**config.mk**
```make
export PLATFORM = asap7
export DESIGN_NAME = decimal_entry
export DESIGN_NICKNAME = d
export VERILOG_FILES = /design/src/rtl/decimal_entry_pkg.sv /design/src/rtl/decimal_entry_mul10_add.sv /design/src/rtl/decimal_entry.sv
export SDC_FILE = /design/constraint.sdc
export NUM_CORES = 1
export LEC_CHECK = 0
export BUFFER_PORTS_ARGS = -buffer_cell BUFx4_ASAP7_75t_R
export CORE_ASPECT_RATIO = 1.25
export CORE_MARGIN = 0.5
export CORE_UTILIZATION = 65
export CORNER = WC
export CTS_BUF_LIST = BUFx2_ASAP7_75t_R
export CTS_CLUSTER_SIZE = 12
export DETAILED_ROUTE_END_ITERATION = 16
export GPL_TIMING_DRIVEN = 0
export HOLD_SLACK_MARGIN = 15.0
export PLACE_DENSITY = 0.9
export SKIP_LAST_GASP = 1
export SYNTH_ARGS = -nofsm -noshare
export SYNTH_HDL_FRONTEND = slang
export SYNTH_SLANG_ARGS = --single-unit
```
**constraint.sdc**
```tcl
# times in ps, capacitances in fF
create_clock -name clk -period 2180 [get_ports clk]
set_input_delay 109 -clock clk [delete_from_list [all_inputs] [get_ports clk]]
set_output_delay 109 -clock clk [all_outputs]
set_load 10 [all_outputs]
```
**src/rtl/decimal_entry_pkg.sv**
```systemverilog
// Shared key codes, digit width and entry FSM states for the decimal entry editor.
package decimal_entry_pkg;

    localparam int DIGIT_W = 4;

    typedef enum logic [3:0] {
        KEY_DIGIT_0 = 4'h0,
        KEY_DIGIT_9 = 4'h9,
        KEY_BKSP    = 4'hA,
        KEY_CLEAR   = 4'hB,
        KEY_COMMIT  = 4'hC,
        KEY_CANCEL  = 4'hD
    } key_code_e;

    typedef enum logic [1:0] {
        ENTRY_EDIT,
        ENTRY_CONVERT,
        ENTRY_CLAMP
    } entry_state_e;

    function automatic logic is_digit_key(input logic [3:0] code);
        return code <= KEY_DIGIT_9;
    endfunction

endpackage

```
**src/rtl/decimal_entry_mul10_add.sv**
```systemverilog
// One decimal accumulate step: out = acc*10 + digit, built from two shifts.
module mul10_add #(
    parameter int W_ACC = 14
) (
    input  logic [W_ACC-1:0] acc,
    input  logic [3:0]       digit,
    output logic [W_ACC-1:0] sum
);

    assign sum = (acc << 3) + (acc << 1) + W_ACC'(digit);

endmodule

```
**src/rtl/decimal_entry.sv**
```systemverilog
// Keypad decimal editor: collects digits, converts MSB-first on commit and
// presents a clamped binary option value with a one-cycle valid pulse.
module decimal_entry
    import decimal_entry_pkg::*;
#(
    parameter int DIGITS  = 2,
    parameter int W_OUT   = 8,
    parameter int MIN_VAL = 1,
    parameter int MAX_VAL = 99,
    parameter int W_ACC   = 14
) (
    input  logic                             clk,
    input  logic                             reset,
    input  logic                             key_valid,
    input  logic [3:0]                       key_code,
    output logic                             busy,
    output logic [DIGITS-1:0][DIGIT_W-1:0]   digits_out,
    output logic [2:0]                       digit_count,
    output logic [W_OUT-1:0]                 value_out,
    output logic                             value_valid,
    output logic                             clamped,
    output logic                             cancelled
);

    entry_state_e                  state, state_nxt;
    logic [DIGITS-1:0][DIGIT_W-1:0] digits;
    logic [2:0]                    count;
    logic [2:0]                    idx;
    logic [W_ACC-1:0]              acc;
    logic [W_ACC-1:0]              acc_step;
    logic [W_ACC-1:0]              clamp_in;
    logic [W_OUT:0]                clamp_res;
    logic [DIGIT_W-1:0]            cur_digit;
    logic                          key_acc;
    logic                          commit_go;

    // Result is {hit_bound, value}; compared at full accumulator width.
    function automatic logic [W_OUT:0] clamp_acc(input logic [W_ACC-1:0] a);
        if (a < W_ACC'(MIN_VAL))
            return {1'b1, W_OUT'(MIN_VAL)};
        else if (a > W_ACC'(MAX_VAL))
            return {1'b1, W_OUT'(MAX_VAL)};
        return {1'b0, a[W_OUT-1:0]};
    endfunction

    assign key_acc   = key_valid && (state == ENTRY_EDIT);
    assign commit_go = key_acc && (key_code == KEY_COMMIT);

    always_comb begin
        cur_digit = '0;
        for (int i = 0; i < DIGITS; i++)
            if (idx == 3'(i))
                cur_digit = digits[i];
    end

    mul10_add #(.W_ACC(W_ACC)) u_mul10_add (
        .acc   (acc),
        .digit (cur_digit),
        .sum   (acc_step)
    );

    // The last conversion step is clamped directly so the result is visible in CLAMP.
    assign clamp_in  = (state == ENTRY_CONVERT) ? acc_step : '0;
    assign clamp_res = clamp_acc(clamp_in);

    always_ff @(posedge clk or posedge reset) begin
        if (reset)
            state <= ENTRY_EDIT;
        else
            state <= state_nxt;
    end

    always_comb begin
        state_nxt = state;
        case (state)
            ENTRY_EDIT:
                if (commit_go)
                    state_nxt = (count == 3'd0) ? ENTRY_CLAMP : ENTRY_CONVERT;
            ENTRY_CONVERT:
                if (idx == 3'd0)
                    state_nxt = ENTRY_CLAMP;
            ENTRY_CLAMP:
                state_nxt = ENTRY_EDIT;
            default:
                state_nxt = ENTRY_EDIT;
        endcase
    end

    always_comb begin
        busy        = (state != ENTRY_EDIT);
        digits_out  = digits;
        digit_count = count;
    end

    always_ff @(posedge clk) begin
        if (commit_go)
            acc <= '0;
        else if (state == ENTRY_CONVERT)
            acc <= acc_step;
    end

    always_ff @(posedge clk or posedge reset) begin
        if (reset) begin
            digits      <= '0;
            count       <= 3'd0;
            idx         <= 3'd0;
            value_out   <= W_OUT'(MIN_VAL);
            value_valid <= 1'b0;
            clamped     <= 1'b0;
            cancelled   <= 1'b0;
        end else begin
            value_valid <= 1'b0;
            cancelled   <= 1'b0;
            case (state)
                ENTRY_EDIT: begin
                    if (key_acc) begin
                        if (is_digit_key(key_code)) begin
                            if (count < 3'(DIGITS)) begin
                                for (int i = DIGITS - 1; i > 0; i--)
                                    digits[i] <= digits[i-1];
                                digits[0] <= key_code;
                                count     <= count + 3'd1;
                            end
                        end else if (key_code == KEY_BKSP) begin
                            if (count != 3'd0) begin
                                for (int i = 0; i < DIGITS - 1; i++)
                                    digits[i] <= digits[i+1];
                                digits[DIGITS-1] <= '0;
                                count            <= count - 3'd1;
                            end
                        end else if (key_code == KEY_CLEAR) begin
                            digits <= '0;
                            count  <= 3'd0;
                        end else if (key_code == KEY_CANCEL) begin
                            digits    <= '0;
                            count     <= 3'd0;
                            cancelled <= 1'b1;
                        end else if (key_code == KEY_COMMIT) begin
                            idx <= count - 3'd1;
                            if (count == 3'd0) begin
                                value_out   <= clamp_res[W_OUT-1:0];
                                clamped     <= clamp_res[W_OUT];
                                value_valid <= 1'b1;
                            end
                        end
                    end
                end
                ENTRY_CONVERT: begin
                    idx <= idx - 3'd1;
                    if (idx == 3'd0) begin
                        value_out   <= clamp_res[W_OUT-1:0];
                        clamped     <= clamp_res[W_OUT];
                        value_valid <= 1'b1;
                        digits      <= '0;
                        count       <= 3'd0;
                    end
                end
                default: ;
            endcase
        end
    end

endmodule

```
* Word-level counts from Yosys, hierarchy flattened
Cells that the tools add are included. W data, S select, Z words.
Word-level totals: flip-flop bits (word level) 40, latch bits 0, memory bits (writable) 0, memory bits (read-only) 0, bits of input ports 7, output and inout port bits 23, word-level logic and storage cells 119, memories 0
Operators by class: $add $sub $neg 5, multiply operators 0, divide/modulo/power cells 0, order comparisons 4, eq/ne operators 18, shifts and indexed selects 0, muxes and demuxes 70, bitwise gates (word level) 0, reductions and logical operators 12
Operators with widths (number):
- $mux W8 | 16
- $mux W3 | 14
- $pmux W8 S2 | 2
- $mux W9 | 3
- $mux W1 | 24
- $eq A4 B4 Y1 const B | 4
- $add A14 B14 Y14 | 1
- $add A14 B4 Y14 | 1
- $gt A14 B7 Y1 const B | 1
- $lt A14 B1 Y1 const B | 1
- $mux W14 | 1
- $ne A2 B2 Y1 const B | 6
- $pmux W3 S2 | 2
- $reduce_and A9 Y1 | 1
- $mux W4 | 2
- $reduce_and A7 Y1 | 1
- $logic_not A3 Y1 | 2
- $mux W2 | 3
- $ne A2 B1 Y1 const B | 3
- $reduce_and A6 Y1 | 1
- $sub A3 B1 Y3 const B | 2
- $ne A5 B1 Y1 const B | 1
- $le A4 B4 Y1 const B | 1
- $ne A4 B3 Y1 const B | 1
- 12 further kinds | 15

* Logic depth before layout (Yosys ltp)
depth in word-level cells 17, mapped depth 18, mapped depth without buffers 16

* Modules after synthesis
A second synthesis with hierarchy kept.
Second synthesis, totals: cell total of the unflattened synthesis 382, area, all modules 46.875 µm²
By module, submodules not included:
- decimal_entry | times used 1, cells an instance 253, area each 32.411 µm²
- mul10_add | times used 1, cells an instance 129, area each 14.463 µm²

* Worst setup path after synthesis
Ideal clock, no wire load.
path type flip-flop to flip-flop, start point reg digits (netlist bit digits_out[6]), end point reg value_out[2], arrival time 838.4 ps, required time 2144.6 ps, slack 1306.3 ps, stages on the path, launching flop included 16, buffers on the path 0, cells stage by stage DFFASRHQNx1 INVx1 OA211x2 XNOR2x2 AND2x2 FAx1 INVx1 FAx1 OR2x2 OAI22x1 AOI22x1 OA211x2 OA21x2 OR4x1 AND5x1 AO22x2
Between the ends: longest elaborated chain between the ends 15
Ends and longest elaborated chain:
- from (decl) | RTL line decimal_entry.sv:26 | logic [DIGITS-1:0][DIGIT_W-1:0] digits;
- from (signal, indexed assignment) | RTL line decimal_entry.sv:120 | digits[i] <= digits[i-1];
- from (signal, indexed assignment) | RTL line decimal_entry.sv:127 | digits[i] <= digits[i+1];
- $mux W4 (*) | RTL line decimal_entry.sv:52 | if (idx == 3'(i))
- $add A14 B4 Y14 (*) | RTL line decimal_entry_mul10_add.sv:10 | assign sum = (acc << 3) + (acc << 1) + W_ACC'(digit);
- $mux W14 (*) | RTL line decimal_entry.sv:63 | assign clamp_in = (state == ENTRY_CONVERT) ? acc_step : '0;
- $gt A14 B7 Y1 | RTL line decimal_entry.sv:41 | else if (a > W_ACC'(MAX_VAL))
- $mux W1 | RTL line decimal_entry.sv:41
- $mux W1 | RTL line decimal_entry.sv:39 | if (a < W_ACC'(MIN_VAL))
- $mux W9 (*) | RTL line decimal_entry.sv:43 | return {1'b0, a[W_OUT-1:0]};
- $mux W8 | RTL line decimal_entry.sv:140 | if (count == 3'd0) begin
- $mux W8 | RTL line decimal_entry.sv:138 | end else if (key_code == KEY_COMMIT) begin
- $mux W8 | RTL line decimal_entry.sv:134 | end else if (key_code == KEY_CANCEL) begin
- $mux W8 | RTL line decimal_entry.sv:131 | end else if (key_code == KEY_CLEAR) begin
- $mux W8 | RTL line decimal_entry.sv:124 | end else if (key_code == KEY_BKSP) begin
- $mux W8 | RTL line decimal_entry.sv:117 | if (is_digit_key(key_code)) begin
- $mux W8 | RTL line decimal_entry.sv:116 | if (key_acc) begin
- $pmux W8 S2 (*) | RTL line decimal_entry.sv:114 | case (state)
- to (signal assigned) | RTL line decimal_entry.sv:107 | value_out <= W_OUT'(MIN_VAL);
- to (signal assigned) | RTL line decimal_entry.sv:141 | value_out <= clamp_res[W_OUT-1:0];
- to (signal assigned) | RTL line decimal_entry.sv:151 | value_out <= clamp_res[W_OUT-1:0];
- to (decl) | RTL line decimal_entry.sv:19 | output logic [W_OUT-1:0] value_out,
Mark *: on every way between the ends. The rest lies on a longest branch, timed or not. The select of a mux whose other input is x is not followed. A chain may end at the register's enable or synchronous reset.

* Worst setup path after layout
start point reg idx[1], end point reg value_out[2]
Between the ends: longest elaborated chain between the ends 17
Ends and longest elaborated chain:
- from (decl) | RTL line decimal_entry.sv:28 | logic [2:0] idx;
- from (signal assigned) | RTL line decimal_entry.sv:139 | idx <= count - 3'd1;
- from (signal assigned) | RTL line decimal_entry.sv:149 | idx <= idx - 3'd1;
- $logic_not A3 Y1 | RTL line decimal_entry.sv:52, decimal_entry.sv:150
- $mux W4 (2 in a row) | RTL line decimal_entry.sv:52
- $add A14 B4 Y14 | RTL line decimal_entry_mul10_add.sv:10
- $mux W14 | RTL line decimal_entry.sv:63
- $gt A14 B7 Y1 | RTL line decimal_entry.sv:41
- $mux W1 | RTL line decimal_entry.sv:41
- $mux W1 | RTL line decimal_entry.sv:39
- $mux W9 | RTL line decimal_entry.sv:43
- $mux W8 | RTL line decimal_entry.sv:140
- $mux W8 | RTL line decimal_entry.sv:138
- $mux W8 | RTL line decimal_entry.sv:134
- $mux W8 | RTL line decimal_entry.sv:131
- $mux W8 | RTL line decimal_entry.sv:124
- $mux W8 | RTL line decimal_entry.sv:117
- $mux W8 | RTL line decimal_entry.sv:116
- $pmux W8 S2 | RTL line decimal_entry.sv:114
Several ways; a longest one is shown, not always the timed one. The select of a mux whose other input is x is not followed.

==> flow_summary_export.csv <==
group,metric,value,unit
status,status,"completed",
clock_tree,root_buffer,"BUFx2",
clock_tree,cts_tree,"built",
worst_setup_path,cp-start-kind,"register",
detailed_routing,dr_wl_m4,72,µm
detailed_routing,postRouteAntennaNets,0,
final_layout,fin_area,54.1,µm²
global_routing,track_usage,11.8,%
logic_synthesis,ys_types,45,
logic_synthesis,avgSynthCellArea,0.130,µm²
detailed_routing,wl_m3,458,µm
worst_setup_path,cp_num_buf_inv,2,
floorplanning,row_count,35,
global_routing,grt_max_degree,13,
worst_setup_path,max_stage_delay,117,ps
detailed_routing,wl,837,µm
placed_design,dp.cells,489,
worst_setup_path,worst-setup-path-type,"register to register",
placed_design,gp_congestion,0.548,
logic_synthesis,synth_warnings,1,
timing,timing.fmax,1060,MHz
worst_setup_path,path_cells,"AND2x2 -> NAND2x1 -> OAI22x1 -> FAx1 -> INVx1 -> FAx1 -> MAJx2 -> OR4x1 -> AO32x1 -> OA211x2 -> AO221x1 -> AOI211x1 -> AND3x1 -> BUFx6f -> AO22x2",
worst_setup_path,critPathRequiredTime,2233,ps
final_layout,layout_common_cells,"51 x INVx1, 28 x BUFx4, 26 x DFFASRHQNx1, 26 x TIEHIx1, 23 x NAND2x1",
clock_tree,clk_latency,81,ps
power,power.density,2700,nW/µm²
timing,hold_ws,48.3,ps
floorplanning,start_util,66.1,%
floorplanning,core_area,71.4,µm²
timing,finalSetupViolations,0,
logic_synthesis,synthCells,364,
clock_tree,htree_levels,2,
detailed_routing,vias,3497,
placed_design,place_hpwl,686,µm
logic_synthesis,synth_top_area_share,20.9,%
timing,hold_violations,0,
clock_tree,cts_setup_buffers,0,
worst_setup_path,path_max_fanout,7,
placed_design,io_buffers,28,
timing,slew_viol_final,0,
timing,maxSlewHeadroom,47.5,%
run,cap_violations,0,
clock_tree,clk_pin_slew,57,ps
timing,min_period_over_period,43.2,%
logic_synthesis,yosys.area.top_type,"DFFASRHQNx1",
timing,grt_setup_unrepaired,"false",
logic_synthesis,synth-async-reset-ratio,66.7,%
worst_setup_path,cpMostUsedCell,"FAx1",
clock_tree,numCtsBuffers,5,
logic_synthesis,ys_top_cells_by_area,"DFFASRHQNx1 21%, DFFHQNx1 8.0%, XNOR2x2 6.8%",
floorplanning,die_height,10.5,µm
worst_hold_path,min_path_type,"input pin to asynchronous set/reset pin",
timing,fin_crit,943,ps
global_routing,overflow,0,
final_layout,syn2layout_area_growth,14.5,%
detailed_routing,wire_per_inst,1.68,µm
clock_tree,cts_hold_buf,0,
global_routing,grt_pass1_wl,1.42,mm
floorplanning,die_area,90.8,µm²
clock_tree,clockBufferDepth,2,
final_layout,layout-drive-gt1-share,34.4,%
final_layout,postLayoutCoreUtil,75.7,%
power,ir_drop,0.662,mV
worst_setup_path,critPathTopFamily,"compound AO/OA/AOI/OAI gates",
timing,setup_tns,0,ps
power,leakagePower,625,nW
timing,tightest_slew,168,ps
global_routing,grt_pass1_vias,3289,
timing,finClkSkew,9.23,ps
final_layout,fin_nets,436,
worst_setup_path,cp.arrival,996,ps
final_layout,final_common_cell,"INVx1",
clock_tree,cts_resized,0,
worst_setup_path,crit_path_end_kind,"register",
logic_synthesis,syn_area,47.2,µm²
detailed_routing,drtPass1Iterations,2,
floorplanning,die_width,8.62,µm
final_layout,fin_cells,497,
logic_synthesis,ys_ff_latch,39,
placed_design,place_area,53.5,µm²
final_layout,antennaDiodeCount,0,
clock_tree,clock-sinks,39,
logic_synthesis,synth-main-ff-cell,"DFFASRHQNx1",
detailed_routing,drc_errors,0,
detailed_routing,first_iter_violations,68,
detailed_routing,wl_m2,291,µm
logic_synthesis,yosysSeqAreaShare,28.9,%
floorplanning,num_io_pins,30,
worst_setup_path,slowest_stage,"DFFASRHQNx1",
detailed_routing,vias_per_cell,7.04,
[layout make-up]
cell class | instances | area, µm²
Buffer | 23 | 2.19
Clock buffer | 5 | 0.365
Clock inverter | 3 | 0.190
Fill cell | 345 | 17.4
Inverter | 50 | 2.19
Multi-Input combinational cell | 250 | 29.1
Sequential cell | 39 | 13.6
Tap cell | 70 | 2.04
Tie cell | 27 | 1.18
Timing Repair Buffer | 30 | 3.15
[Yosys cell counts (11+ instances only)]
master,number
AO21x1,15
AND2x2,11
INVx1,50
OAI21x1,18
OR3x1,13
NOR2x1,13
BUFx2,16
OAI22x1,13
DFFHQNx1,13
OA21x2,16
OR2x2,13
DFFASRHQNx1,26
NAND2x1,23
XNOR2x2,20
[layer usage]
metal,up-vias,track usage [%],part of all wire (%)
M1,1348,-,-
M2,1902,25.3,35
M3,223,26.4,55
M4,24,2.60,8.6
M5,0,2.54,1.8
M6,0,0,0
M7,-,0,0
[per-stage QoR]
| step | setup slack, ps | power [mW] |
|---|---|---|
| finish | 1237 | 0.146 |
| floorplan | 1306 | 0.124 |
| detailed placement | 1252 | 0.139 |
| CTS | 1241 | 0.146 |
| global route | 1204 | 0.151 |
| global placement | 1273 | 0.137 |
[power breakdown]
group / leakage (nW) / total [mW] / internal (mW) / switching (mW)
logic: 523 / 0.107 / 0.0458 / 0.0611
registers: 94.8 / 0.0310 / 0.0251 / 0.00572
clock network: 7.19 / 0.00771 / 0.00220 / 0.00550
[logic make-up after synthesis]
logic type | Yosys count | share of synthesized area, %
buffers and inverters | 73 | 9.26
adders and majority gates | 4 | 1.57
and+or+nand+nor | 112 | 22.4
other | 2 | 0.185
xor gates and xnor gates | 29 | 9.91
DFF | 39 | 28.9
AOI/OAI and AO/OA | 105 | 27.8
[final timing paths]
kind / from / end / slack, ps / cells after the start
max: idx[1] / value_out[2] / 1237 / 15
min: reset / state[0] / 48 / 2
max reg2reg: idx[1] / value_out[2] / 1237 / 15
min reg2reg: digits_out[6] / digits_out[6] / 80 / 1
max in group asynchronous: reset / value_out[0] / 2026 / 3
min in group clk: key_code[1] / digits_out[1] / 66 / 3
[registers in the layout (all words and copies together), names as in the netlist]
signal       count
acc             13
digits_out       8
value_out        7
digit_count      3
idx              3
state            2
cancelled        1
clamped          1
value_valid      1
(Power assumes the default switching activity.)
